**src/rtl/makestuff_chunk_consumer_pkg.sv**
```systemverilog
// Shared types and sizing helpers for the C2F chunk consumer and its checksum datapath.
package makestuff_chunk_consumer_pkg;

  typedef enum logic [1:0] {
    DISABLED = 2'd0,
    GOBBLE   = 2'd1,
    THROTTLE = 2'd2
  } mode_e;

  typedef enum logic {
    ADD = 1'b0,
    XOR = 1'b1
  } ckop_e;

  typedef enum logic [1:0] {
    S_IDLE = 2'd0,
    S_READ = 2'd1,
    S_LAST = 2'd2,
    S_WAIT = 2'd3
  } state_e;

  function automatic int chunk_words(input int offset_nbits);
    return 32'sd1 << offset_nbits;
  endfunction

  // A one-word chunk still needs a one-bit offset port.
  function automatic int offset_width(input int offset_nbits);
    return (offset_nbits == 32'sd0) ? 32'sd1 : offset_nbits;
  endfunction

endpackage

```
**src/rtl/makestuff_cksum_accum.sv**
```systemverilog
// Running checksum register: folds one word per enabled cycle by add or XOR,
// with a clear that zeroes the prior sum before any fold in the same cycle.
module makestuff_cksum_accum
  import makestuff_chunk_consumer_pkg::*;
#(
  parameter int DATA_WIDTH = 64
) (
  input  logic                  clk_i,
  input  logic                  rst_ni,
  input  logic                  en_i,
  input  logic                  clr_i,
  input  logic                  op_i,
  input  logic [DATA_WIDTH-1:0] word_i,
  output logic [DATA_WIDTH-1:0] sum_o
);

  logic [DATA_WIDTH-1:0] sum_q;
  logic [DATA_WIDTH-1:0] sum_d;
  logic [DATA_WIDTH-1:0] base_s;

  // Next checksum value from clear, enable and the selected operator.
  always_comb begin
    base_s = clr_i ? {DATA_WIDTH{1'b0}} : sum_q;
    sum_d  = base_s;
    if (en_i) begin
      if (op_i == XOR) begin
        sum_d = base_s ^ word_i;
      end else begin
        sum_d = base_s + word_i;
      end
    end else begin
      sum_d = base_s;
    end
  end

  // Checksum register.
  always_ff @(posedge clk_i or negedge rst_ni) begin
    if (!rst_ni) begin
      sum_q <= {DATA_WIDTH{1'b0}};
    end else begin
      sum_q <= sum_d;
    end
  end

  assign sum_o = sum_q;

endmodule

```
**src/rtl/makestuff_chunk_consumer.sv**
```systemverilog
// Drains chunks from the C2F chunk RAM word by word, folds them into a checksum,
// and acknowledges each chunk immediately (GOBBLE) or after a programmable delay (THROTTLE).
module makestuff_chunk_consumer
  import makestuff_chunk_consumer_pkg::*;
#(
  parameter int DATA_WIDTH   = 64,
  parameter int OFFSET_NBITS = 4,
  parameter int PTR_NBITS    = 2,
  parameter int COUNT_NBITS  = 32,
  localparam int OFF_W       = offset_width(OFFSET_NBITS)
) (
  input  logic                   sysClk_in,
  input  logic                   sysRstN_in,
  input  logic [PTR_NBITS-1:0]   wrPtr_in,
  input  logic [PTR_NBITS-1:0]   rdPtr_in,
  output logic                   dtAck_out,
  output logic [OFF_W-1:0]       rdOffset_out,
  input  logic [DATA_WIDTH-1:0]  rdData_in,
  input  logic [1:0]             mode_in,
  input  logic                   ckOp_in,
  input  logic [COUNT_NBITS-1:0] countInit_in,
  input  logic                   csReset_in,
  output logic [DATA_WIDTH-1:0]  csData_out,
  output logic                   csValid_out,
  output logic [COUNT_NBITS-1:0] chunkCount_out
);

  localparam logic [OFF_W-1:0] LAST_OFF = OFF_W'(chunk_words(OFFSET_NBITS) - 32'sd1);

  state_e                 state_q;
  mode_e                  mode_q;
  logic                   ckop_q;
  logic [OFF_W-1:0]       offset_q;
  logic [COUNT_NBITS-1:0] count_q;
  logic [COUNT_NBITS-1:0] chunk_count_q;

  mode_e mode_in_s;
  logic  start_s;
  logic  ack_s;
  logic  acc_en_s;

  assign mode_in_s = mode_e'(mode_in);

  // Chunk start and acknowledge decode; mode 3 is treated like DISABLED.
  always_comb begin
    start_s = 1'b0;
    ack_s   = 1'b0;
    if ((state_q == S_IDLE) && (wrPtr_in != rdPtr_in) &&
        ((mode_in_s == GOBBLE) || (mode_in_s == THROTTLE))) begin
      start_s = 1'b1;
    end else begin
      start_s = 1'b0;
    end
    case (state_q)
      S_LAST:  ack_s = (mode_q == GOBBLE) || (countInit_in == {COUNT_NBITS{1'b0}});
      S_WAIT:  ack_s = (count_q == {COUNT_NBITS{1'b0}});
      default: ack_s = 1'b0;
    endcase
  end

  // Chunk sequencing FSM with latched per-chunk mode and operator.
  always_ff @(posedge sysClk_in or negedge sysRstN_in) begin
    if (!sysRstN_in) begin
      state_q       <= S_IDLE;
      mode_q        <= DISABLED;
      ckop_q        <= 1'b0;
      offset_q      <= {OFF_W{1'b0}};
      count_q       <= {COUNT_NBITS{1'b0}};
      chunk_count_q <= {COUNT_NBITS{1'b0}};
    end else begin
      case (state_q)
        S_IDLE: begin
          if (start_s) begin
            mode_q <= mode_in_s;
            ckop_q <= ckOp_in;
            if (LAST_OFF == {OFF_W{1'b0}}) begin
              state_q <= S_LAST;
            end else begin
              state_q  <= S_READ;
              offset_q <= OFF_W'(1);
            end
          end
        end
        S_READ: begin
          if (offset_q == LAST_OFF) begin
            state_q <= S_LAST;
          end else begin
            offset_q <= offset_q + OFF_W'(1);
          end
        end
        S_LAST: begin
          if (ack_s) begin
            state_q       <= S_IDLE;
            chunk_count_q <= chunk_count_q + COUNT_NBITS'(1);
          end else begin
            count_q <= countInit_in - COUNT_NBITS'(1);
            state_q <= S_WAIT;
          end
        end
        S_WAIT: begin
          if (ack_s) begin
            state_q       <= S_IDLE;
            chunk_count_q <= chunk_count_q + COUNT_NBITS'(1);
          end else begin
            count_q <= count_q - COUNT_NBITS'(1);
          end
        end
        default: state_q <= S_IDLE;
      endcase
    end
  end

  // Read data lags the offset by one cycle, so READ and LAST each fold the previous word.
  assign acc_en_s = (state_q == S_READ) || (state_q == S_LAST);

  makestuff_cksum_accum #(
    .DATA_WIDTH(DATA_WIDTH)
  ) u_accum (
    .clk_i (sysClk_in),
    .rst_ni(sysRstN_in),
    .en_i  (acc_en_s),
    .clr_i (csReset_in),
    .op_i  (ckop_q),
    .word_i(rdData_in),
    .sum_o (csData_out)
  );

  assign dtAck_out      = ack_s;
  assign rdOffset_out   = (state_q == S_IDLE) ? {OFF_W{1'b0}} : offset_q;
  assign csValid_out    = (wrPtr_in == rdPtr_in) && (state_q == S_IDLE);
  assign chunkCount_out = chunk_count_q;

endmodule

```
**config.mk**
```make
export PLATFORM = ihp-sg13g2
export DESIGN_NAME = makestuff_chunk_consumer
export DESIGN_NICKNAME = d
export VERILOG_FILES = /design/src/rtl/makestuff_chunk_consumer_pkg.sv /design/src/rtl/makestuff_cksum_accum.sv /design/src/rtl/makestuff_chunk_consumer.sv
export SDC_FILE = /design/constraint.sdc
export NUM_CORES = 1
export LEC_CHECK = 0
export ABC_AREA = 1
export BUFFER_PORTS_ARGS = -buffer_cell sg13g2_buf_4
export CAP_MARGIN = 30
export CORE_MARGIN = 20
export CORE_UTILIZATION = 45
export CTS_BUF_LIST = sg13g2_buf_4 sg13g2_buf_8 sg13g2_buf_16
export CTS_CLUSTER_DIAMETER = 150
export DETAILED_ROUTE_END_ITERATION = 12
export GPL_TIMING_DRIVEN = 0
export MAX_ROUTING_LAYER = Metal4
export PLACE_DENSITY = 0.67
export SETUP_SLACK_MARGIN = 0.5
export SKIP_LAST_GASP = 1
export SLEW_MARGIN = 15
export SYNTH_ARGS = -nofsm -noshare
export SYNTH_HDL_FRONTEND = slang
export SYNTH_SLANG_ARGS = --single-unit
```
**constraint.sdc**
```tcl
create_clock -name sysClk_in -period 4.15 [get_ports sysClk_in]
set_clock_uncertainty 0.05 [all_clocks]
set_input_delay 0.83 -clock sysClk_in [delete_from_list [all_inputs] [get_ports sysClk_in]]
set_output_delay 0.83 -clock sysClk_in [all_outputs]
set_load 0.005 [all_outputs]
```
* After elaboration in Yosys (flattened, before gate mapping) *
Cells that the tools add are included.

operators by class
  mux-type cells = 17
  magnitude comparators = 0
  $add $sub $neg = 5
  multipliers = 0
  equality and inequality tests = 15
  shift operators = 0
  bitwise operators = 1
  div/mod/pow operators = 0
  reduce and logical (&&, ||, !) cells = 17

operators with widths
  cell                     count
  $mux W64                 3
  $add A64 B64 Y64         1
  $logic_not A32 Y1        2
  $mux W32                 2
  $pmux W32 S2             1
  $sub A32 B1 Y32 const B  2
  $xor A64 B64 Y64         1
  $add A32 B1 Y32 const B  1
  $mux W4                  3
  $ne A2 B2 Y1 const B     6
  $reduce_and A3 Y1        3
  $mux W2                  4
  $pmux W2 S4              1
  $pmux W4 S2              1
  $eq A2 B1 Y1 const B     3
  $eq A2 B2 Y1 const B     3
  $add A4 B1 Y4 const B    1
  $eq A4 B4 Y1 const B     1
  $reduce_and A2 Y1        2
  $reduce_bool A2 Y1       2
  $logic_and A1 B1 Y1      3
  $logic_or A1 B1 Y1       3
  $eq A2 B2 Y1             1
  $logic_not A2 Y1         1
  other kinds (4)          4

storage, ports and cells
  memories kept = 0
  bits of input ports = 106
  bits in read-only memories = 0
  register bits after elaboration = 137
  bits in latches = 0
  memory bits (writable) = 0

* Logic depth before layout (Yosys ltp) *
Gate-level depths: netlist of the first run.

  depth after elaboration = 6
  mapped depth = 48
  gate-level depth less buffers = 48

* Cells and area by module *
From an unflattened synthesis of the first run, not the netlist that was laid out.

unflattened totals
  cells, all modules = 1597
  area, all modules = 19226.6 µm²

modules (own cells, without submodules)
  module                    cells an instance  times used  area each (µm²)
  makestuff_cksum_accum     1074               1           11757.2
  makestuff_chunk_consumer  523                1           7469.4

* Worst setup path after synthesis of the first run *
No wires, ideal clock.

  kind = input port to flip-flop
  start point = in countInit_in[0]
  end point = reg count_q[31]
  buffers on the path = 0
  stages on the path = 44
  setup slack = 0.413 ns
  arrival = 3.565 ns
  library setup time = 0.122 ns
  data required time = 3.978 ns
  path through = a21oi_2 -> nand3_1 -> nor2_2 -> nand2_2 -> nor2b_2 -> and2_2 -> nand2_2 -> nor2_2 -> nand2_2 -> nor2b_2 -> and2_2 -> nand2_2 -> nor2_2 -> nand2_2 -> nor2_2 -> inv_2 -> nor2_2 -> inv_2 -> (+8 left out) -> nor2_2 -> inv_2 -> nor2_2 -> inv_2 -> nor2_2 -> inv_2 -> nor2_2 -> inv_2 -> nor2_2 -> inv_2 -> nor2_2 -> inv_2 -> nor2_2 -> inv_2 -> nor2_2 -> nand3_1 -> xnor2_1 -> a21oi_2

between the ends
  word-level cells in the longest chain between the ends = 5
  elaborated cells on any way between the ends = 9
  those cells by class = add/sub (1); eq/ne (2); mux (3); reduce/logical (3)

RTL lines
  what                                                                     line                             RTL
  start, declared                                                          makestuff_chunk_consumer.sv:21   input logic [COUNT_NBITS-1:0] countInit_in,
  parallel branches: the longest is 5 deep, another holds $sub A32 B1 Y32  -
  end signal, assigned                                                     makestuff_chunk_consumer.sv:68   count_q <= {COUNT_NBITS{1'b0}};
  end signal, assigned                                                     makestuff_chunk_consumer.sv:96   count_q <= countInit_in - COUNT_NBITS'(1);
  end signal, assigned                                                     makestuff_chunk_consumer.sv:105  count_q <= count_q - COUNT_NBITS'(1);
  end, declared                                                            makestuff_chunk_consumer.sv:34   logic [COUNT_NBITS-1:0] count_q;

Parallel ways; which one is timed is not known. The select of a mux whose other input is x is not followed.
A chain may end at the register's enable or synchronous reset.

* Final worst setup path of the first run *
  start point = in countInit_in[0]
  end point = reg count_q[3]

The elaborated chain is that of the path after synthesis.

==> impl_metrics.csv, run 1 <==
group,metric,value,unit
drt,dr_total_vias,11978,
worst_setup_path,r2r_cells,52,
logic_synthesis,syn_area,18900,µm²
global_routing,grt-ovfl-total,0,
logic_synthesis,netlist.area_leader.share,35.4,%
worst_setup_path,slowest_delay,0.12,ns
drt,dr.pass1.iters,5,
drt,routed-wl-metal4,2530,µm
drt,drtIter0Drc,683,
layout,multiInputGateArea,10400,µm²
clock_tree,clkTransAtPathRegs,0.02,ns
pwr,p_seq_share,44.8,%
drt,drc,0,
die,fp.coreArea,41100,µm²
timing,min_period,4.20,ns
timing,rsz0062_at_grt,"yes",
worst_setup_path,crit_start,"countInit_in[0]",
die,die_area,60100,µm²
clock_tree,cts.path.max_buffers,3,
worst_setup_path,crit_fanout,3,
global_routing,grt_pass1_wl,76600,µm
clock_tree,clock-sinks,137,
worst_setup_path,worstPathArrival,4.39,ns
worst_setup_path,critPathCaptureType,"flop",
logic_synthesis,synth_ff_type,"dfrbpq_1",
timing,drv_slew,0,
worst_setup_path,crit_type,"primary input to flop",
clock_tree,htree_num_levels,5,
logic_synthesis,yosysWarningCount,1,
drt,wl,50800,µm
hold_path,hp-class,"flop to flop",
logic_synthesis,ys_ff_latch,137,
drt,route.metal3.wl,22400,µm
clock_tree,cts_tree,"built",
worst_setup_path,r2r-start,"state_q[0]",
die,num_rows,53,
logic_synthesis,synthTopCellsByCount,"inv_1, a21oi_1, nand2_1",
placed_design,dp.cells,1905,
logic_synthesis,synth_top_area_cell,"dfrbpq_1",
worst_setup_path,rrSetupSlack,0.01,ns
die,initial_core_util,46.1,%
worst_setup_path,reg2reg_to,"count_q[3]",
clock_tree,cts_buffers,49,
clock_tree,cts-root-buf,"buf_8",
outcome,violations,"fanout limit, setup timing",
pwr,switching_power,1.03,mW
die,io_pins,208,
layout,num-fill-cells,2304,
placed_design,dp_hpwl,39200,µm
timing,fanout_violations,1,
drt,detail_route.wl_per_cell,24.7,µm
worst_setup_path,start_kind,"primary input",
logic_synthesis,synth_cell_types,33,
die,tapCellCount,0,
flow_run,cap_violations,0,
global_routing,antenna_found_initial,0,
die,die_h,245,µm
pwr,ir_worst_vdd,6.35,mV
pwr,p_comb_share,18.5,%
timing,setup_viol,2,
timing,max_freq,238,MHz
global_routing,grt_usage,14.9,%
layout,area_delta_synth_final,33.7,%
layout,seqCellArea,6720,µm²
drt,ant_nets,0,
logic_synthesis,synth.most_common_cell,"inv_1",
drt,viasPerCell,5.81,
logic_synthesis,syn_avg_cell_area,11.7,µm²
pwr,p_leak,1140,nW
layout,fin_util,61.7,%
timing,slew_headroom,82.9,%
die,die_w,245,µm
drt,drt-metal2-wl,25800,µm
timing,max_slew.worst_pin.slew,0.429,ns
worst_setup_path,timing.critical_path.mode_cell,"buf_1",
global_routing,grt_max_degree,17,
layout,finalNonFillerCells,2060,
pwr,p_int,3.52,mW
timing,holdWs,0.228,ns
worst_setup_path,crit_slowest_cell,"nand3_1",
timing,hold_viol_final,0,
pwr,p_per_area,180,nW/µm²
logic_synthesis,postSynthCellCount,1620,
logic_synthesis,synthTopCellsByArea,"dfrbpq_1, a21oi_1, nand2_1",
clock_tree,insertion_delay,0.37,ns
timing,period_share,101,%
clock_tree,cts-hold-fix-buffers,0,
worst_setup_path,endpoint,"count_q[3]",
logic_synthesis,synth_fp_nets,1726,
placed_design,io_buffers,207,
logic_synthesis,yosysSeqAreaShare,35.4,%
outcome,status,"complete, but fails checks",
pwr,finalPower,4.55,mW
worst_setup_path,crit_required,4.34,ns
pwr,swShare,22.7,%
global_routing,grt_pass1_vias,11599,
placed_design,gp_congestion,0.687,
layout,finalNetCount,2159,
timing,setup_slack,-0.0497,ns
layout,num_antenna_cells,0,
pwr,clkPwrFrac,36.7,%
layout,drive_gt1_share,20.3,%
[layout make-up]
type | instances | share of cell area [%]
flip-flops and latches | 137 | 26.5
clock inverters | 9 | 0.193
inverters | 321 | 7.06
repair buffers | 382 | 17.6
multi-input cells | 1108 | 41.0
clock buffers | 49 | 5.94
plain buffers | 54 | 1.69
[layout by cell type (no fill, tap or decap), types with 28 or more instances in the layout]
master,n
buf_8,41
inv_1,314
nand2_1,172
buf_1,202
buf_4,212
a21oi_1,252
o21ai_1,75
nor2_2,28
dfrbpq_1,135
nor2_1,181
nand2_2,66
nor3_1,54
xnor2_1,84
nand3_1,49
[worst min-delay path by stage]
stage,start,end,slack (ns),cells past startpoint
finish,chunkCount_out[31],chunkCount_out[31],0.23,1
global route,chunkCount_out[29],chunkCount_out[29],0.25,1
CTS,chunkCount_out[31],chunkCount_out[31],0.23,1
detailed placement,chunkCount_out[31],chunkCount_out[31],0.23,1
global placement,chunkCount_out[31],chunkCount_out[31],0.22,1
floorplan,offset_q[3],offset_q[3],0.22,2
[registers in the layout, indices dropped and copies added (netlist names)]
signal          count
state_q             2
mode_q              2
count_q            32
offset_q            4
chunkCount_out     32
ckop_q              1
u_accum.sum_o      64
[metal layers]
| layer | track usage (%) | share of wire (%) | vias to the layer above |
|---|---|---|---|
| Metal5 | - | 0 | - |
| Metal4 | 0.238 | 5.0 | 0 |
| Metal3 | 17.1 | 44 | 369 |
| Metal2 | 26.8 | 51 | 5471 |
| Metal1 | - | - | 6138 |
[power groups by stage]
| stage | clock network, mW | logic [mW] | registers (mW) |
|---|---|---|---|
| after global placement | 0 | 0.598 | 2.05 |
| after global routing | 1.75 | 0.924 | 2.05 |
| after CTS | 1.68 | 0.713 | 2.04 |
| final | 1.67 | 0.842 | 2.04 |
| after detailed placement | 0 | 0.634 | 2.05 |
| after floorplan | 0 | 0.432 | 2.04 |
[through the flow]
stage / worst slack, ns / setup TNS (ns) / cell area (µm²)
after floorplan: 0.421 / 0 / 19000
after global placement: 0.0368 / 0 / 22000
after detailed placement: -0.257 / -1.11 / 22500
after CTS: 0.501 / 0 / 24600
after global routing: -0.185 / -0.333 / 25300
final: -0.0497 / -0.0536 / 25300
[timing repair]
item | in CTS | in global routing
resized for setup | 25 | 101
pin swaps | 12 | 32
endpoints found under the setup margin | 39 | 53
setup buffers | 56 | 41
[critical path, delay by kind of cell]
kind | cells | cell delay, ns
AO/OA/AOI/OAI | 3 | 0.23
buffers and inverters | 45 | 3.15
AND/OR/NAND/NOR | 2 | 0.20
[cell families (layout without fill, tap and decap cells)]
family | count (synthesis) | in the layout | synth area share (%)
flip-flops | 137 | 137 | 35.4
AND/OR/NAND/NOR | 651 | 651 | 27.9
AO/OA/AOI/OAI | 363 | 363 | 17.9
buffers and inverters | 375 | 815 | 11.6
XOR/XNOR | 94 | 94 | 7.20
Note: power is estimated with default switching activity, not from simulation.
==> run 2, diff against run 1 <==
--- a/config.mk
+++ b/config.mk
@@ -6,16 +6,15 @@
 export NUM_CORES = 1
 export LEC_CHECK = 0
 export ABC_AREA = 1
-export BUFFER_PORTS_ARGS = -buffer_cell sg13g2_buf_4
 export CAP_MARGIN = 30
 export CORE_MARGIN = 20
 export CORE_UTILIZATION = 45
 export CTS_BUF_LIST = sg13g2_buf_4 sg13g2_buf_8 sg13g2_buf_16
 export CTS_CLUSTER_DIAMETER = 150
 export DETAILED_ROUTE_END_ITERATION = 12
+export DONT_BUFFER_PORTS = 1
 export GPL_TIMING_DRIVEN = 0
 export MAX_ROUTING_LAYER = Metal4
-export PLACE_DENSITY = 0.67
 export SETUP_SLACK_MARGIN = 0.5
 export SKIP_LAST_GASP = 1
 export SLEW_MARGIN = 15
==> run 2 against run 1 <==
The run ends with fanout limit unresolved. Routed wire length is 1.4% lower. Die area did not move. Sequential share of layout area increased by 3.5 points. Global-route usage fell by 0.82 points. Flip-flop and latch count unchanged. Non-clock buffer count is 181 lower. Via count fell by 4.0%. Design area decreased by 12%. Register-to-register slack improved by 0.38 ns. Critical endpoint is now count_q[15]. Largest power group unchanged.
==> impl_metrics.csv, run 2 (synthesized netlist as in run 1, its figures left out) <==
group,metric,value,unit
placed_design,place_worst_setup_slack,-0.328,ns
die,initial_core_util,46.1,%
pwr,p_comb_share,15.7,%
global_routing,grt_pass1_wl,72200,µm
worst_setup_path,slowest_delay,0.16,ns
layout,final_cell_mix,"inv_1, a21oi_1, buf_1",
layout,area_delta_synth_final,18.0,%
outcome,status,"complete, but fails checks",
pwr,p_leak,1270,nW
clock_tree,clkTransAtPathRegs,0.03,ns
drt,wl,50000,µm
die,num_rows,53,
global_routing,grt_max_degree,138,
placed_design,io_buffers,0,
worst_setup_path,crit_slowest_cell,"nand3_1",
pwr,switching_power,0.989,mW
clock_tree,insertion_delay,0.37,ns
timing,slew_headroom,82.7,%
drt,ant_nets,0,
clock_tree,cts-hold-fix-buffers,0,
timing,rsz0062_at_grt,"yes",
die,fp.coreArea,41100,µm²
worst_setup_path,worstPathArrival,3.97,ns
drt,route.metal3.wl,21900,µm
timing,min_period,3.77,ns
pwr,ir_worst_vdd,9.15,mV
timing,setup_slack,0.378,ns
drt,drtIter0Drc,736,
global_routing,grt_usage,14.1,%
pwr,swShare,22.4,%
pwr,p_int,3.42,mW
timing,fanout_violations,1,
die,die_area,60100,µm²
worst_setup_path,critPathCaptureType,"flop",
drt,dr_total_vias,11496,
drt,viasPerCell,6.12,
worst_setup_path,start_kind,"primary input",
worst_setup_path,timing.critical_path.mode_cell,"buf_1",
die,die_h,245,µm
timing,period_share,90.9,%
die,tapCellCount,0,
clock_tree,cts-root-buf,"buf_8",
layout,num_antenna_cells,0,
global_routing,antenna_found_initial,0,
timing,holdWs,0.244,ns
pwr,clkPwrFrac,38.0,%
layout,final_common_cell,"inv_1",
timing,max_freq,265,MHz
layout,design_area,22400,µm²
clock_tree,clock-sinks,137,
die,io_pins,208,
clock_tree,htree_num_levels,5,
drt,top_layer,"Metal4",
flow_run,cap_violations,0,
die,die_w,245,µm
timing,max_slew.worst_pin.slew,0.435,ns
timing,drv_slew,0,
worst_setup_path,crit_type,"primary input to flop",
placed_design,dpl-instance-area,19300,µm²
hold_path,hp-class,"flop to flop",
timing,setup_viol,0,
clock_tree,cts_tree,"built",
drt,detail_route.wl_per_cell,26.6,µm
layout,finalNetCount,1978,
clock_tree,cts.path.max_buffers,3,
worst_setup_path,crit_required,4.34,ns
placed_design,gp_congestion,0.689,
clock_tree,cts_buffers,49,
placed_design,dp_hpwl,36700,µm
drt,dr.pass1.iters,5,
outcome,violations,"fanout limit",
global_routing,grt_pass1_vias,10790,
drt,drt-metal2-wl,25700,µm
pwr,p_seq_share,46.4,%
global_routing,grt-ovfl-total,0,
timing,hold_viol_final,0,
worst_setup_path,crit_fanout,3,
layout,drive_gt1_share,9.74,%
layout,fin_util,54.4,%
pwr,p_per_area,197,nW/µm²
drt,routed-wl-metal4,2450,µm
drt,drc,0,
layout,largest_register_ffs,64,
run 2: cell types whose count changed in the layout (fill, tap and decap cells not counted), sizes merged:
| cell | previous run | this run |
|---|---|---|
| buf | 485 | 304 |
run 2: power groups by stage:
stage / combinational (mW) / sequential [mW] / clock, mW
4_1_cts: 0.547 / 2.04 / 1.69
2_1_floorplan: 0.432 / 2.04 / 0
3_5_place_dp: 0.536 / 2.05 / 0
5_1_grt: 0.765 / 2.05 / 1.76
6_report: 0.690 / 2.04 / 1.67
3_3_place_gp: 0.506 / 2.05 / 0
run 2: final timing paths:
| path | cells after the start | slack [ns] | end | start |
|---|---|---|---|---|
| max reg2reg | 45 | 0.39 | count_q[15] | state_q[1] |
| min reg2reg | 2 | 0.24 | mode_q[1] | mode_q[1] |
| min | 2 | 0.24 | mode_q[1] | mode_q[1] |
| min in group asynchronous | 0 | 0.51 | count_q[19] | sysRstN_in |
| max | 42 | 0.38 | count_q[15] | countInit_in[0] |
| max in group asynchronous | 0 | 3.43 | u_accum.sum_o[21] | sysRstN_in |
run 2: layout make-up:
cell class              instances  area, µm²
inverters                     321       1780
clock inverters                 9       49.0
plain buffers                  54        437
flip-flops and latches        137       6720
multi-input cells            1108      10300
clock buffers                  49       1500
fillers                      2427      18700
repair buffers                201       1550
run 2: routing by layer:
| layer | global-route usage [%] | up-vias |
|---|---|---|
| Metal2 | 25.0 | 5337 |
| Metal4 | 0.245 | 0 |
| Metal3 | 16.4 | 389 |
| Metal1 | - | 5770 |
| Metal5 | - | - |
run 2: critical path, delay by kind of cell:
kind / cells / cell delay (ns)
AOI/OAI and AO/OA: 2 / 0.14
buffers and inverters: 26 / 1.76
and+or+nand+nor: 14 / 1.21
run 2: through the flow:
| stage | power (mW) | cells | TNS, ns |
|---|---|---|---|
| after floorplan | 2.47 | 1620 | 0 |
| final | 4.41 | 1879 | 0 |
| after global placement | 2.56 | 1620 | 0 |
| after global routing | 4.58 | 1879 | 0 |
| after CTS | 4.28 | 1747 | 0 |
| after detailed placement | 2.59 | 1674 | -1.84 |
run 2: what timing repair did:
item                       in CTS  in global routing
setup endpoints to repair      42                 48
setup buffers                  15                132
pin swaps                      15                 35
gates resized for setup        28                 65
==> run 3, diff against run 2 <==
==> constraint.sdc (replaced) <==
create_clock -name sysClk_in -period 3.5 [get_ports sysClk_in]
set_clock_uncertainty 0.05 [all_clocks]
set_input_delay 0.7 -clock sysClk_in [delete_from_list [all_inputs] [get_ports sysClk_in]]
set_output_delay 0.7 -clock sysClk_in [all_outputs]
set_load 0.005 [all_outputs]
==> run 3 against run 2 <==
The flow finishes with violations (fanout limit, setup timing). Count of clock-buffer cells in the layout unchanged. Via count up 7.9%. Register-to-register slack worse by 0.91 ns. Core utilization up 5.0 points. Sequential share of layout area down 2.5 points. Worst hold slack worse by 0.0059 ns. Total power up 18%. Sequential power up 19%. Worst setup slack worse by 0.90 ns. Flip-flop and latch count unchanged. Largest power group unchanged.
==> impl_metrics.csv, run 3 (synthesized netlist as in run 1, its figures left out) <==
group,metric,value,unit
global_routing,grt_usage,15.2,%
drt,drc,0,
timing,period_share,115,%
drt,drt-metal2-wl,27100,µm
drt,ant_nets,0,
layout,drive_gt1_share,14.9,%
clock_tree,htree_num_levels,5,
layout,finalNetCount,2145,
clock_tree,cts_tree,"built",
drt,drtIter0Drc,793,
layout,final_cell_mix,"buf_1, inv_1, a21oi_1",
worst_setup_path,crit_required,3.69,ns
die,die_w,245,µm
die,initial_core_util,46.1,%
placed_design,dpl-instance-area,19500,µm²
timing,slew_headroom,81.4,%
flow_run,cap_violations,0,
timing,max_freq,248,MHz
worst_setup_path,slowest_delay,0.19,ns
layout,final_common_cell,"buf_1",
layout,area_delta_synth_final,28.8,%
die,tapCellCount,0,
worst_setup_path,crit_fanout,3,
drt,route.metal3.wl,23200,µm
worst_setup_path,start_kind,"flop",
layout,num-fill-cells,2239,
outcome,status,"complete, but fails checks",
outcome,violations,"fanout limit, setup timing",
clock_tree,cts.path.max_buffers,3,
worst_setup_path,crit_slowest_cell,"dfrbpq_2",
clock_tree,cts-root-buf,"buf_8",
timing,hold_viol_final,0,
worst_setup_path,timing.critical_path.mode_cell,"buf_1",
die,die_h,245,µm
die,num_rows,53,
timing,holdWs,0.238,ns
drt,dr.pass1.iters,5,
drt,routed-wl-metal4,3840,µm
layout,design_area,24400,µm²
global_routing,grt_pass1_wl,78000,µm
timing,drv_slew,0,
placed_design,io_buffers,0,
clock_tree,insertion_delay,0.37,ns
global_routing,grt_pass1_vias,11526,
drt,detail_route.wl_per_cell,26.5,µm
drt,wl,54200,µm
timing,max_slew.worst_pin.slew,0.467,ns
worst_setup_path,worstPathArrival,4.21,ns
pwr,p_per_area,214,nW/µm²
worst_setup_path,critPathCaptureType,"flop",
placed_design,dp_hpwl,36500,µm
global_routing,antenna_found_initial,0,
die,io_pins,208,
timing,rsz0062_at_grt,"yes",
die,fp.coreArea,41100,µm²
pwr,finalPower,5.21,mW
clock_tree,clock-sinks,137,
drt,viasPerCell,6.06,
layout,num_antenna_cells,0,
layout,fin_util,59.4,%
placed_design,gp_congestion,0.691,
pwr,p_leak,1190,nW
timing,fanout_violations,1,
hold_path,hp-class,"flop to flop",
timing,setup_slack,-0.524,ns
die,die_area,60100,µm²
worst_setup_path,crit_type,"flop to flop",
pwr,ir_worst_vdd,6.24,mV
clock_tree,cts_buffers,49,
timing,min_period,4.02,ns
drt,dr_total_vias,12407,
timing,tns,-3.80,ns
layout,largest_register_ffs,64,
timing,setup_viol,11,
global_routing,grt_max_degree,138,
clock_tree,clkTransAtPathRegs,0.03,ns
global_routing,grt-ovfl-total,0,
-- run 3: area by class of cell --
type	count	area, µm²	share of cell area, %
Inverter	321	1810	7.40
Sequential cell	137	6720	27.5
Clock buffer	49	1500	6.16
Buffer	54	613	2.51
Timing Repair Buffer	368	3110	12.7
Clock inverter	9	49.0	0.201
Multi-Input combinational cell	1108	10600	43.5
-- run 3: worst paths after layout --
check	slack, ns	end	from	cells after the start
worst max-delay path	-0.52	count_q[8]	state_q[0]	48
worst min-delay path	0.24	offset_q[3]	offset_q[3]	2
worst max register to register	-0.52	count_q[8]	state_q[0]	48
worst min register to register	0.24	offset_q[3]	offset_q[3]	2
max in group asynchronous	2.88	u_accum.sum_o[12]	sysRstN_in	0
min in group asynchronous	0.39	count_q[19]	sysRstN_in	0
-- run 3: repair_timing --
action,4_1_cts,5_1_grt
hold buffers,0,0
pin swaps,32,59
endpoints found under the setup margin,81,67
setup buffers,218,96
resized for setup,87,127
-- run 3: metal layers --
layer   part of all wire [%]  global-route usage [%]
Metal5                     0                       -
Metal4                   7.1                   0.793
Metal3                    43                    17.3
Metal2                    50                    27.0
-- run 3: through the flow --
step / setup WS [ns] / cells
final: -0.524 / 2046
after global routing: -0.723 / 2046
after floorplan: -0.0987 / 1620
after global placement: -0.329 / 1620
after CTS: 0.135 / 1950
after detailed placement: -0.787 / 1674
-- run 3: report_power, final --
| group | switching (mW) | internal [mW] | total, mW |
|---|---|---|---|
| Sequential | 0.0644 | 2.36 | 2.43 |
| Combinational | 0.480 | 0.308 | 0.788 |
| Clock | 0.634 | 1.36 | 2.00 |
| Total | 1.18 | 4.03 | 5.21 |
-- run 3: worst max-delay path: cells and delay by family (launching register included) --
kind	cells	cell delay, ns
AOI/OAI and AO/OA	3	0.42
DFF	1	0.19
buffers and inverters	38	2.69
and+or+nand+nor	7	0.59
